`config.mk`:
```
export PLATFORM = ihp-sg13g2
export DESIGN_NAME = chunked_add_sub
export DESIGN_NICKNAME = d
export VERILOG_FILES = /design/src/rtl/chunked_add_sub.sv
export SDC_FILE = /design/constraint.sdc
export NUM_CORES = 1
export LEC_CHECK = 0
export BUFFER_PORTS_ARGS = -buffer_cell sg13g2_buf_2
export CELL_PAD_IN_SITES_DETAIL_PLACEMENT = 1
export CELL_PAD_IN_SITES_GLOBAL_PLACEMENT = 1
export CORE_ASPECT_RATIO = 0.5
export CORE_MARGIN = 20
export CORE_UTILIZATION = 42
export CTS_BUF_LIST = sg13g2_buf_8
export DETAILED_ROUTE_END_ITERATION = 12
export PLACE_DENSITY_LB_ADDON = 0.1
export SETUP_SLACK_MARGIN = 0.1
export SYNTH_ARGS = -nofsm -noshare
export SYNTH_HDL_FRONTEND = slang
export SYNTH_SLANG_ARGS = --single-unit
```
`constraint.sdc`:
```
create_clock -name clk -period 1.54 [get_ports clk]
set_clock_uncertainty 0.15 [all_clocks]
set_input_delay 0.154 -clock clk [delete_from_list [all_inputs] [get_ports clk]]
set_output_delay 0.154 -clock clk [all_outputs]
set_load 0.005 [all_outputs]
```
`src/rtl/chunked_add_sub.sv`:
```
// rtl/chunked_add_sub.sv - multi-cycle adder/subtractor, CHUNK bits per clock, LSB chunk first
// Carry is registered between chunks so the ripple chain is only CHUNK+1 bits long.
module chunked_add_sub #(
   parameter int N     = 16,
   parameter int CHUNK = 4
) (
   input  logic         clk,
   input  logic         resetn,
   input  logic         in_valid,
   output logic         in_ready,
   input  logic [N-1:0] a,
   input  logic [N-1:0] b,
   input  logic         sub,
   output logic         out_valid,
   input  logic         out_ready,
   output logic [N-1:0] result,
   output logic         cout,
   output logic         ovf,
   output logic         zero
);

   localparam int STEPS = N / CHUNK;
   localparam int CW    = (STEPS > 1) ? $clog2(STEPS) : 1;
   localparam logic [CW-1:0] LAST = CW'(STEPS - 1);

   typedef enum logic [1:0] {IDLE, RUN, DONE} state_t;

   state_t         state, state_nx;
   logic [N-1:0]   a_r, b_r;
   logic           carry;
   logic [CW-1:0]  cnt;
   logic [CHUNK-1:0] a_k, b_k;
   logic [CHUNK:0] sum;
   logic [N-1:0]   res_nx;
   logic           last;
   logic           msb_cin;

   assign last = (cnt == LAST);

   always_comb begin
      a_k    = '0;
      b_k    = '0;
      res_nx = result;
      for (int k = 0; k < STEPS; k++) begin
         if (cnt == CW'(k)) begin
            a_k = a_r[k*CHUNK +: CHUNK];
            b_k = b_r[k*CHUNK +: CHUNK];
         end
      end
      sum = {1'b0, a_k} + {1'b0, b_k} + {{CHUNK{1'b0}}, carry};
      for (int k = 0; k < STEPS; k++) begin
         if (cnt == CW'(k)) res_nx[k*CHUNK +: CHUNK] = sum[CHUNK-1:0];
      end
   end

   // Sum bit = a ^ b ^ cin, so the carry into the MSB falls out of the MSB sum bit.
   assign msb_cin = a_r[N-1] ^ b_r[N-1] ^ sum[CHUNK-1];

   always_comb begin
      state_nx = state;
      case (state)
         IDLE: if (in_valid) state_nx = RUN;
         RUN:  if (last) state_nx = DONE;
         DONE: if (out_ready) state_nx = IDLE;
         default: state_nx = IDLE;
      endcase
   end

   always_ff @(posedge clk or negedge resetn) begin
      if (!resetn) begin
         state  <= IDLE;
         a_r    <= '0;
         b_r    <= '0;
         carry  <= 1'b0;
         cnt    <= '0;
         result <= '0;
         cout   <= 1'b0;
         ovf    <= 1'b0;
         zero   <= 1'b0;
      end else begin
         state <= state_nx;
         if (state == IDLE && in_valid) begin
            a_r   <= a;
            b_r   <= sub ? ~b : b;
            carry <= sub;
            cnt   <= '0;
         end
         if (state == RUN) begin
            result <= res_nx;
            carry  <= sum[CHUNK];
            cnt    <= cnt + 1'b1;
            if (last) begin
               cnt  <= '0;
               cout <= sum[CHUNK];
               ovf  <= msb_cin ^ sum[CHUNK];
               zero <= (res_nx == '0);
            end
         end
      end
   end

   assign in_ready  = (state == IDLE) && resetn;
   assign out_valid = (state == DONE);

endmodule

```
======== After elaboration in Yosys (flattened, before gate mapping) ========
Cells that the tools add are included.
word-level totals
  flip-flop bits (word level) ............. 56
  logic and storage cells ................. 54
cells by class
  bitwise gates (word level) .............. 4
  reductions and logical operators ........ 8
  eq/ne operators ......................... 8
  muxes and demuxes ....................... 22
  add/sub/neg operators ................... 3
operator list
  kind                                                   count
  2-to-1 mux 4 bit                                       12
  zero test 16 bit                                       1
  2-to-1 mux 16 bit                                      1
  NOT 16 bit                                             1
  2-to-1 mux 2 bit                                       6
  == test 2 bit, second input constant                   3
  case mux 2 bit (3 select lines)                        1
  adder 4 x 4 -> 5 bit                                   1
  adder 5 x 1 -> 5 bit                                   1
  == test 2 x 1 -> 1 bit, second input constant          2
  zero test 2 bit                                        2
  inequality test 2 bit, second input constant           2
  AND reduction 3 bit                                    1
  bitwise XOR 1 bit                                      3
  adder 2 x 1 -> 2 bit, second input constant            1
  logical AND 1 bit                                      2
  2-to-1 mux 1 bit                                       2
  inequality test 2 x 1 -> 1 bit, second input constant  1
  AND reduction 2 bit                                    1
  nonzero test 2 bit                                     1

======== Longest topological paths before layout ========
Gate-level depths: netlist of run 1.
  word-level depth ........................ 9
  depth in mapped cells ................... 9
  depth with buffers taken out ............ 7

======== Worst setup path after synthesis of run 1 ========
OpenSTA, ideal clock, no wires.
  path type ............................... reg-to-reg
  start ................................... reg cnt[0]
  end ..................................... reg zero
  setup time .............................. 0.128 ns
  arrival time ............................ 1.370 ns
  period minus slack after synthesis ...... 1.648 ns
  stages on the path, launching flop included .. 9
  path slack .............................. -0.108 ns
  data required time ...................... 1.262 ns
  cells stage by stage .................... dfrbpq_1 -> buf_16 -> mux4_1 -> o21ai_1 -> a21oi_1 -> a221oi_1 -> xnor2_1 -> nand3b_1 -> o21ai_1
between the ends
  word-level cells in the longest chain between the ends .. 9
  elaborated cells on any way between the ends .. 20
  those cells by class .................... 2 x add/sub; 3 x eq/ne; 12 x mux; 3 x reduce/logical
RTL lines
  item                            RTL line  text
  start, declared                 31        logic [CW-1:0] cnt;
  start signal, assigned          91        cnt <= cnt + 1'b1;
  zero test 2 bit                 45, 52
  2-to-1 mux 4 bit (4 in series)  45        if (cnt == CW'(k)) begin
  adder 4 x 4 -> 5 bit            50        sum = {1'b0, a_k} + {1'b0, b_k} + {{CHUNK{1'b0}}, carry};
  adder 5 x 1 -> 5 bit            50
  2-to-1 mux 4 bit                52        if (cnt == CW'(k)) res_nx[k*CHUNK +: CHUNK] = sum[CHUNK-1:0];
  zero test 16 bit                96        zero <= (res_nx == '0);
  end signal, assigned            96
  end, declared                   19        output logic zero
Parallel ways exist; a longest one is shown, timed or not.
A chain may end at the register's enable or synchronous reset.

======== Final worst setup path of run 1 ========
  start ................................... reg cnt[0]
  end ..................................... reg result[6]
between the ends
  word-level cells in the longest chain between the ends .. 8
  elaborated cells on any way between the ends .. 15
  those cells by class .................... 2 x add/sub; 3 x eq/ne; 9 x mux; 1 x reduce/logical
RTL lines
  item                            RTL line  text
  zero test 2 bit                 45
  2-to-1 mux 4 bit (4 in series)  45
  adder 4 x 4 -> 5 bit            50
  adder 5 x 1 -> 5 bit            50
  2-to-1 mux 4 bit (*)            52
  end signal, assigned            89        result <= res_nx;
  end, declared                   16        output logic [N-1:0] result,
Mark *: on every way between the ends. The rest lies on a longest branch, timed or not.

==> results.rst, run 1 <==
.. list-table::
   :header-rows: 1

   * - Metric
     - Value
   * - Count of routing violations after the opening detailed-route iteration
     - 71
   * - Y dimension of the die
     - 118 um
   * - Post-Synthesis Mean Instance Area
     - 20.8 um^2
   * - Placed wire-length estimate
     - 8.44 mm
   * - FF+latch count, synth
     - 56
   * - Cell family with most CP delay
     - compound AO/OA/AOI/OAI gates
   * - Clock latency at the later pin of the worst-skew pair
     - 0.18 ns
   * - Total number of vias
     - 2296
   * - Flip-flop cell with the highest count after synthesis
     - dfrbpq_1
   * - Final cycle utilization of the critical path
     - 109%
   * - Capture instance of the worst register-to-register path
     - result[6]
   * - Total Wirelength
     - 11.0 mm
   * - Placer Congestion
     - 0.507
   * - TritonCTS clock tree
     - done
   * - Yosys top cell area share
     - 53.2%
   * - Count of final hold-check violations
     - 0
   * - Pin slew with the least headroom to its limit
     - 0.245 ns
   * - Area growth syn-to-layout
     - 26.2%
   * - Post-synthesis cell type with the largest combined area
     - dfrbpq_1
   * - Total clock buffers created by CTS
     - 9
   * - Buffer levels on the longest clock path
     - 2
   * - Worst flop-to-flop path startpoint
     - cnt[0]
   * - Max-slew violation count
     - 0
   * - Critical Path Start Type
     - flip-flop
   * - Critical Path Max Stage Delay
     - 0.26 ns
   * - Reg-to-reg slack, setup
     - -0.14 ns
   * - Remaining antenna violation count after routing
     - 0
   * - Gate count after technology mapping
     - 248
   * - Upper clock frequency limit
     - 595 MHz
   * - Number of remaining DRC errors
     - 0
   * - Data required time of the critical path
     - 1.45 ns
   * - Share of cells above drive strength 1
     - 22.1%
   * - Count of nets after finishing
     - 425
   * - Failing checks
     - negative setup slack
   * - Run status
     - finished, violations left
   * - Core box area
     - 11800 um^2
   * - Post-synthesis instance area
     - 5150 um^2
   * - Max stage delay cell, worst path
     - mux4_1
   * - Worst hold-check slack
     - 0.0158 ns
   * - Total number of yosys warnings
     - 1
   * - Number of nets produced by synthesis
     - 285
   * - # Taps
     - 0
   * - Global-route wire length before repair
     - 17.3 mm
   * - Slack of the critical path
     - -0.141 ns
   * - Area contributors post-synth
     - dfrbpq_1, mux2_1, xnor2_1
   * - Worst min path class
     - input port to flip-flop
   * - Count of standard-cell rows
     - 20
   * - Area of the die
     - 23300 um^2
   * - Number of max-capacitance violations reported
     - 0
   * - Number of global-route vias before repair
     - 2624
   * - Hold path cells
     - 2
   * - Chip width
     - 197 um
   * - Maximum number of pins on one net before global-route repair
     - 9
   * - Metal3 Use GR
     - 11.3%
   * - Most numerous cell in the Yosys netlist
     - dfrbpq_1
   * - Count of buffer and inverter cells on the critical path
     - 3
   * - Unrepaired setup endpoints after global routing
     - yes
   * - Maximum fanout along the worst path
     - 7
   * - Tmin final
     - 1.68 ns
   * - Buffers added on ports
     - 57
   * - Depth of the worst register-to-register path
     - 9
   * - Data arrival at the endpoint of the critical path
     - 1.59 ns
   * - CTS sink cnt
     - 56
   * - Pins over their fanout limit
     - 0
   * - Total global routing overflow
     - 0
   * - CTS root buf
     - buf_8
   * - Clk slew on worst S/H paths
     - 0.03 ns
   * - Critical path, cell by cell
     - buf_8, mux4_1, buf_2, o21ai_1, o21ai_1, a221oi_1, xnor2_1, buf_2, mux2_1
   * - Avg WL per Cell
     - 28.1 um
   * - Sequential area share after synthesis
     - 53.2%
   * - Number of antenna violations at the first check in global routing
     - 0
   * - Worst slew margin relative to its limit
     - 90.2%
   * - Count of TritonRoute iterations in the first routing pass
     - 4
   * - Count of boundary I/O pins
     - 58
   * - Post-synth cell types
     - 29
   * - Final-layout fill cell count
     - 779
   * - Beginning of the worst hold path
     - a[5]
   * - Class of the most critical setup path
     - flip-flop to flip-flop
   * - Most crowded layer after global routing
     - Metal2
   * - Metal2 Resource Use GR
     - 15.2%
   * - Via density per instance
     - 5.84
   * - Total global routing track utilization
     - 6.57%
   * - Antenna diode count
     - 0
   * - Routing usage on Metal4
     - 0.254%
   * - Most common library cells after synthesis
     - dfrbpq_1, mux2_1, o21ai_1
   * - Starting Density
     - 43.6%
   * - CP endpoint kind
     - flip-flop
   * - Setup violation total in the final timing report
     - 16
   * - Total number of H-tree levels
     - 3
   * - Hold endpoint
     - a_r[5]
worst reg2reg max path: cells and delay by family, from the launching register on:
family,cells,stage delay (ns)
AOI/OAI and AO/OA,3,0.39
muxes,2,0.35
buffers and inverters,3,0.33
DFF,1,0.21
xor gates and xnor gates,1,0.15
cells by family after synthesis:
kind of cell	synth area share [%]
AOI/OAI and AO/OA	8.13
buffers and inverters	3.24
muxes	17.5
and+or+nand+nor	10.8
xor gates and xnor gates	7.04
DFF	53.2
area by class of cell:
cell class | instances | area (um^2) | area share, %
inverter | 7 | 38.1 | 0.586
clock buffer | 9 | 212 | 3.26
timing repair buffer | 140 | 1210 | 18.6
multi-input combinational | 174 | 2260 | 34.8
clock inverter | 7 | 38.1 | 0.586
sequential | 56 | 2750 | 42.2
layer usage:
| layer | wire, um | part of all wire [%] |
|---|---|---|
| Metal4 | 216 | 2.0 |
| Metal2 | 5600 | 51 |
| Metal3 | 5210 | 47 |
| Metal5 | 0 | 0 |
sequential cells by signal, indices dropped and copies added (netlist names):
name / cells
b_r: 16
result: 16
ovf: 1
carry: 1
cout: 1
zero: 1
a_r: 16
state: 2
cnt: 2
worst max-delay path by stage:
stage / start / end / cells past startpoint
after floorplan: cnt[0] / zero / 8
after global placement: cnt[1] / zero / 8
after detailed placement: cnt[1] / zero / 7
after CTS: cnt[0] / zero / 9
after global routing: cnt[1] / result[9] / 8
final: cnt[0] / result[6] / 9
timing repair:
item | in CTS | in global routing
gates cloned | 0 | 0
pin swaps | 9 | 5
hold buffers | 2 | 2
setup buffers | 17 | 1
setup endpoints to repair | 16 | 20
gates resized for setup | 6 | 5
endpoints found under the hold margin | 2 | 2
layout by cell type (no fill, tap or decap), types with 5 or more instances in the layout:
cell type,n
inv_1,14
buf_1,64
and2_1,5
nand2_1,27
nor2_1,9
a21oi_1,5
nand2b_1,6
o21ai_1,28
xnor2_1,24
mux2_1,33
dfrbpq_1,54
buf_2,69
buf_8,10
mux4_1,8
metrics by stage:
stage | setup WS (ns) | cell area (um^2) | cells | utilization (%) | setup TNS [ns]
4_1_cts | -0.123 | 6450 | 390 | 54.5 | -1.16
3_5_place_dp | -0.164 | 6020 | 355 | 50.9 | -1.27
6_report | -0.141 | 6500 | 393 | 55.0 | -1.81
3_3_place_gp | -0.0618 | 6020 | 355 | 50.9 | -0.281
5_1_grt | -0.238 | 6500 | 393 | 55.0 | -3.63
2_1_floorplan | -0.0761 | 5160 | 248 | - | -0.431
Power of run 1 is left out: the tool's default activity adds up to more than one toggle a clock period on the data nets, which glitch-free logic cannot reach.
==> run 2: changes to the inputs <==
--- a/config.mk
+++ b/config.mk
@@ -15,6 +15,7 @@
 export DETAILED_ROUTE_END_ITERATION = 12
 export PLACE_DENSITY_LB_ADDON = 0.1
 export SETUP_SLACK_MARGIN = 0.1
+export SKIP_LAST_GASP = 1
 export SYNTH_ARGS = -nofsm -noshare
 export SYNTH_HDL_FRONTEND = slang
 export SYNTH_SLANG_ARGS = --single-unit
==> run 2 against run 1 <==
  * The run still ends with negative setup slack unresolved
  * Register-to-register slack barely moved
  * Non-clock buffer count did not move
  * Design area is essentially flat
  * Count of clock-buffer cells in the layout unchanged
  * Worst setup slack improved by 0.0015 ns
  * Die area stayed put
  * Maximum frequency about the same
  * Highest routed layer unchanged
==> results.rst, run 2 (synthesis gave the netlist of run 1 again) <==
.. list-table::
   :header-rows: 1

   * - Metric
     - Value
   * - Core box area
     - 11800 um^2
   * - Maximum fanout along the worst path
     - 6
   * - Largest registers
     - a_r x16, b_r x16, result x16
   * - Data required time of the critical path
     - 1.45 ns
   * - Worst flop-to-flop path startpoint
     - cnt[0]
   * - Via density per instance
     - 5.88
   * - Number of max-capacitance violations reported
     - 0
   * - Buffer levels on the longest clock path
     - 2
   * - Failing checks
     - negative setup slack
   * - Antenna diode count
     - 0
   * - Count of boundary I/O pins
     - 58
   * - Beginning of the worst hold path
     - a[5]
   * - Maximum number of pins on one net before global-route repair
     - 9
   * - CTS sink cnt
     - 56
   * - # Taps
     - 0
   * - Count of routing violations after the opening detailed-route iteration
     - 57
   * - Max-slew violation count
     - 0
   * - Y dimension of the die
     - 118 um
   * - Placed wire-length estimate
     - 8.44 mm
   * - Placer Congestion
     - 0.507
   * - Pre-CTS setup slack
     - -0.164 ns
   * - Most used cells in the layout excluding fill and tap cells
     - buf_2, buf_1, dfrbpq_1
   * - Global-route wire length before repair
     - 17.3 mm
   * - Count of buffer and inverter cells on the critical path
     - 2
   * - Number of remaining DRC errors
     - 0
   * - CTS root buf
     - buf_8
   * - Total number of H-tree levels
     - 3
   * - Capture instance of the worst register-to-register path
     - result[6]
   * - Upper clock frequency limit
     - 595 MHz
   * - Count of nets after finishing
     - 425
   * - Count of final hold-check violations
     - 0
   * - Hold endpoint
     - a_r[5]
   * - Max stage delay cell, worst path
     - mux4_1
   * - Cell family with most CP delay
     - compound AO/OA/AOI/OAI gates
   * - Critical Path Max Stage Delay
     - 0.30 ns
   * - Hold path cells
     - 2
   * - Area of the die
     - 23300 um^2
   * - Critical path, cell by cell
     - mux4_1, buf_1, a21oi_1, o21ai_1, a221oi_1, xnor2_1, buf_2, mux2_1
   * - Run status
     - finished, violations left
   * - Count of standard-cell rows
     - 20
   * - Leading cell type in the layout, fill and taps excluded
     - buf_2
   * - Clk slew on worst S/H paths
     - 0.03 ns
   * - Tmin final
     - 1.68 ns
   * - Unrepaired setup endpoints after global routing
     - yes
   * - Number of antenna violations at the first check in global routing
     - 0
   * - Slack of the critical path
     - -0.140 ns
   * - Remaining antenna violation count after routing
     - 0
   * - Chip width
     - 197 um
   * - Total Wirelength
     - 11.0 mm
   * - Starting Density
     - 43.6%
   * - Total global routing track utilization
     - 6.57%
   * - CP endpoint kind
     - flip-flop
   * - Number of global-route vias before repair
     - 2622
   * - Share of cells above drive strength 1
     - 21.6%
   * - Total clock buffers created by CTS
     - 9
   * - Worst slew margin relative to its limit
     - 89.9%
   * - Depth of the worst register-to-register path
     - 8
   * - Avg WL per Cell
     - 28.0 um
   * - Critical Path Start Type
     - flip-flop
   * - Total number of vias
     - 2309
   * - Buffers added on ports
     - 57
   * - Clock latency at the later pin of the worst-skew pair
     - 0.18 ns
   * - Area growth syn-to-layout
     - 26.2%
   * - Setup violation total in the final timing report
     - 16
   * - Data arrival at the endpoint of the critical path
     - 1.59 ns
   * - Total global routing overflow
     - 0
   * - Class of the most critical setup path
     - flip-flop to flip-flop
   * - Reg-to-reg slack, setup
     - -0.14 ns
   * - TritonCTS clock tree
     - done
   * - Pin slew with the least headroom to its limit
     - 0.253 ns
   * - Count of TritonRoute iterations in the first routing pass
     - 4
   * - Worst min path class
     - input port to flip-flop
   * - Final cycle utilization of the critical path
     - 109%
   * - Pins over their fanout limit
     - 0
[run 2: cell types whose count changed in the layout (fill, tap and decap cells not counted)]
cell / before / now
buf_1: 64 / 66
buf_2: 69 / 67
[run 2: final cells by class]
| cell class | count | area, um^2 |
|---|---|---|
| clock buffer | 9 | 212 |
| clock inverter | 7 | 38.1 |
| fill | 778 | 5330 |
| inverter | 7 | 38.1 |
| multi-input combinational | 174 | 2260 |
| sequential | 56 | 2750 |
| timing repair buffer | 140 | 1200 |
[run 2: how the worst max path moves through the flow]
stage	startpoint	end	slack, ns	cells past startpoint
3_3_place_gp	cnt[1]	zero	-0.06	8
6_report	cnt[0]	result[6]	-0.14	8
3_5_place_dp	cnt[1]	zero	-0.16	7
5_1_grt	cnt[1]	zero	-0.24	8
4_1_cts	cnt[0]	zero	-0.12	9
2_1_floorplan	cnt[0]	zero	-0.08	8
[run 2: per-stage QoR]
| step | instance area [um^2] | hold slack, ns | cells | setup TNS [ns] | utilization, % |
|---|---|---|---|---|---|
| after global routing | 6500 | -0.000866 | 393 | -3.64 | 55.0 |
| after floorplan | 5160 | 0.101 | 248 | -0.431 | - |
| after global placement | 6020 | 0.126 | 355 | -0.281 | 50.9 |
| after CTS | 6450 | 0.000755 | 390 | -1.16 | 54.5 |
| after detailed placement | 6020 | 0.128 | 355 | -1.27 | 50.9 |
| final | 6500 | 0.0156 | 393 | -1.79 | 55.0 |
[run 2: layer usage]
metal	global-route usage (%)	vias up	wire, um
Metal1	-	1212	-
Metal5	0	-	0
Metal3	11.3	33	5200
Metal2	15.2	1064	5580
Metal4	0.254	0	233
[run 2: timing repair]
action / 4_1_cts / 5_1_grt
gates resized for setup: 5 / 4
hold endpoints to repair: 2 / 2
pin swaps: 8 / 4
hold buffers: 2 / 2
setup endpoints to repair: 16 / 20
setup buffers: 17 / 1
Power of run 2 is left out for the same reason.
==> run 3: changes to the inputs <==
--- a/config.mk
+++ b/config.mk
@@ -5,17 +5,19 @@
 export SDC_FILE = /design/constraint.sdc
 export NUM_CORES = 1
 export LEC_CHECK = 0
+export ABC_AREA = 1
 export BUFFER_PORTS_ARGS = -buffer_cell sg13g2_buf_2
 export CELL_PAD_IN_SITES_DETAIL_PLACEMENT = 1
 export CELL_PAD_IN_SITES_GLOBAL_PLACEMENT = 1
-export CORE_ASPECT_RATIO = 0.5
+export CORE_ASPECT_RATIO = 1.75
 export CORE_MARGIN = 20
-export CORE_UTILIZATION = 42
+export CORE_UTILIZATION = 41
 export CTS_BUF_LIST = sg13g2_buf_8
 export DETAILED_ROUTE_END_ITERATION = 12
 export PLACE_DENSITY_LB_ADDON = 0.1
 export SETUP_SLACK_MARGIN = 0.1
 export SKIP_LAST_GASP = 1
+export SLEW_MARGIN = 10
 export SYNTH_ARGS = -nofsm -noshare
 export SYNTH_HDL_FRONTEND = slang
 export SYNTH_SLANG_ARGS = --single-unit
==> run 3 against run 2 <==
  * The run still ends with negative setup slack unresolved
  * Largest cell class unchanged
  * Non-clock buffer count rose by 14
  * Critical path type unchanged
  * Synthesized area is 2.7% higher
  * Synthesized cell count up 31%
  * Critical path depth rose by 8
  * Count of clock-buffer cells in the layout unchanged
  * Sequential cell count did not move
==> results.rst, run 3 <==
.. list-table::
   :header-rows: 1

   * - Metric
     - Value
   * - Run status
     - finished, violations left
   * - Failing checks
     - negative setup slack
   * - Cell family with most CP delay
     - simple AND/OR/NAND/NOR gates
   * - Chip width
     - 126 um
   * - Number of max-capacitance violations reported
     - 0
   * - Count of TritonRoute iterations in the first routing pass
     - 4
   * - Total number of vias
     - 2581
   * - Area growth syn-to-layout
     - 31.4%
   * - Setup Total Neg Slack
     - -2.31 ns
   * - Worst hold-check slack
     - 0.0168 ns
   * - Total clock buffers created by CTS
     - 9
   * - Core box area
     - 12600 um^2
   * - Post-synth cell types
     - 26
   * - Depth of the worst register-to-register path
     - 16
   * - Avg WL per Cell
     - 23.6 um
   * - Unrepaired setup endpoints after global routing
     - yes
   * - Share of cells above drive strength 1
     - 29.0%
   * - Buffer levels on the longest clock path
     - 2
   * - Post-detailed-placement cell area
     - 6220 um^2
   * - Worst slew margin relative to its limit
     - 88.9%
   * - Number of nets produced by synthesis
     - 363
   * - CTS sink cnt
     - 56
   * - Number of remaining DRC errors
     - 0
   * - Max-slew violation count
     - 0
   * - Clock latency at the later pin of the worst-skew pair
     - 0.18 ns
   * - Critical Path Max Stage Delay
     - 0.20 ns
   * - Total number of H-tree levels
     - 3
   * - Class of the most critical setup path
     - flip-flop to flip-flop
   * - Maximum fanout along the worst path
     - 6
   * - Critical Path Start Type
     - flip-flop
   * - Multiplexer share of the synthesized area
     - 6.85%
   * - Buffers added on ports
     - 57
   * - Starting Density
     - 42.0%
   * - Number of global-route vias before repair
     - 2734
   * - Count of routing violations after the opening detailed-route iteration
     - 130
   * - Total Wirelength
     - 11.4 mm
   * - Count of standard-cell rows
     - 39
   * - Critical Path Stages
     - 16
   * - Largest registers
     - a_r x16, b_r x16, result x16
   * - Area contributors post-synth
     - dfrbpq_1, nand2_1, mux2_1
   * - Total global routing track utilization
     - 6.73%
   * - Area of the die
     - 24000 um^2
   * - Maximum number of pins on one net before global-route repair
     - 9
   * - Remaining antenna violation count after routing
     - 0
   * - Sequential area share after synthesis
     - 51.8%
   * - Critical path, cell by cell
     - buf_8, nor2_2, nand2_1, o21ai_1, nor2_2, xnor2_1, inv_1, nand2_2, nand2_2, nand2_2, nand2_2, xor2_1, a21oi_2, nor2_1, nand2_1, nand2_1
   * - Post-layout utilization of the core
     - 55.2%
   * - Gate count after technology mapping
     - 326
   * - Max stage delay cell, worst path
     - dfrbpq_2
   * - Post-synthesis instance area
     - 5290 um^2
   * - Slack of the critical path
     - -0.260 ns
   * - Via density per instance
     - 5.34
   * - Yosys top cell area share
     - 51.8%
   * - Total global routing overflow
     - 0
   * - Pin slew with the least headroom to its limit
     - 0.279 ns
   * - Metal3 Use GR
     - 9.32%
   * - Routing usage on Metal4
     - 0.313%
   * - Upper clock frequency limit
     - 556 MHz
   * - # Taps
     - 0
   * - Metal2 Resource Use GR
     - 18.5%
   * - CP endpoint kind
     - flip-flop
   * - Most common library cells after synthesis
     - nand2_1, dfrbpq_1, nor2_1
   * - Setup violation total in the final timing report
     - 14
   * - Most numerous cell in the Yosys netlist
     - nand2_1
   * - TritonCTS clock tree
     - done
   * - Hold path cells
     - 3
   * - XOR/XNOR share of the synthesized area
     - 6.03%
   * - Post-synthesis cell type with the largest combined area
     - dfrbpq_1
   * - Share of synthesized cell area in and, or, nand and nor gates
     - 20.6%
   * - Number of antenna violations at the first check in global routing
     - 0
   * - Antenna diode count
     - 0
   * - CTS root buf
     - buf_8
   * - Total number of yosys warnings
     - 1
   * - Y dimension of the die
     - 190 um
   * - Global-route wire length before repair
     - 17.7 mm
   * - Most used cells in the layout excluding fill and tap cells
     - buf_2, buf_1, nand2_1
   * - Most crowded layer after global routing
     - Metal2
   * - Data required time of the critical path
     - 1.45 ns
   * - Post-synthesis compound-gate area fraction
     - 9.04%
   * - Count of boundary I/O pins
     - 58
   * - Count of buffer and inverter cells on the critical path
     - 2
   * - Post-Synthesis Mean Instance Area
     - 16.2 um^2
   * - Placer Congestion
     - 0.515
   * - Data arrival at the endpoint of the critical path
     - 1.71 ns
   * - Count of final hold-check violations
     - 0
   * - Tmin final
     - 1.80 ns
   * - Pins over their fanout limit
     - 0
   * - Placed wire-length estimate
     - 8.72 mm
   * - Final non-filler cell area
     - 6950 um^2
   * - Count of nets after finishing
     - 515
   * - FF+latch count, synth
     - 56
   * - Worst min path class
     - input port to flip-flop
   * - Leading cell type in the layout, fill and taps excluded
     - buf_2
   * - Most numerous cell on the critical path
     - nand2_2
   * - Clk slew on worst S/H paths
     - 0.03 ns
   * - Main combinational cell family by area after synthesis
     - simple AND/OR/NAND/NOR gates
   * - Final cycle utilization of the critical path
     - 117%
   * - Flip-flop cell with the highest count after synthesis
     - dfrbpq_1
-- run 3: path summary, 6_finish.rpt --
check / from / end / slack (ns)
max: cnt[1] / zero / -0.26
min in group asynchronous: resetn / b_r[7] / 0.08
max reg2reg: cnt[1] / zero / -0.26
max in group asynchronous: resetn / state[0] / 0.77
min reg2reg: ovf / ovf / 0.14
min: out_ready / state[1] / 0.02
-- run 3: what timing repair did --
item	CTS	global route
gates resized for setup	13	32
hold buffers	1	6
setup buffers	20	4
pin swaps	14	14
hold endpoints to repair	1	6
endpoints found under the setup margin	16	20
-- run 3: logic make-up (layout without fill, tap and decap cells) --
kind of cell / count (synthesis) / after routing
AOI/OAI and AO/OA: 50 / 50
buffers and inverters: 41 / 198
DFF: 56 / 56
and+or+nand+nor: 137 / 137
xor gates and xnor gates: 22 / 22
muxes: 20 / 20
-- run 3: layout make-up --
cell class / count / area [um^2]
clock buffer: 9 / 212
clock inverter: 7 / 38.1
fill: 910 / 5640
inverter: 28 / 180
multi-input combinational: 229 / 2360
sequential: 56 / 2750
timing repair buffer: 154 / 1420
-- run 3: per-stage QoR --
stage / setup slack (ns) / instances
2_1_floorplan: -0.0334 / 326
3_3_place_gp: -0.196 / 436
3_5_place_dp: -0.249 / 436
4_1_cts: -0.197 / 473
5_1_grt: -0.410 / 483
6_report: -0.260 / 483
-- run 3: metal layers --
metal | share of wire [%] | wire, um
Metal2 | 58 | 6580
Metal3 | 38 | 4330
Metal5 | 0.34 | 39
Metal4 | 3.9 | 441
-- run 3: worst reg2reg max path: cells and delay by family (launching register included) --
family | cells | stage delay (ns)
AOI/OAI and AO/OA | 2 | 0.16
DFF | 1 | 0.20
buffers and inverters | 2 | 0.15
and+or+nand+nor | 10 | 0.68
xor gates and xnor gates | 2 | 0.32
Power of run 3 is left out for the same reason.
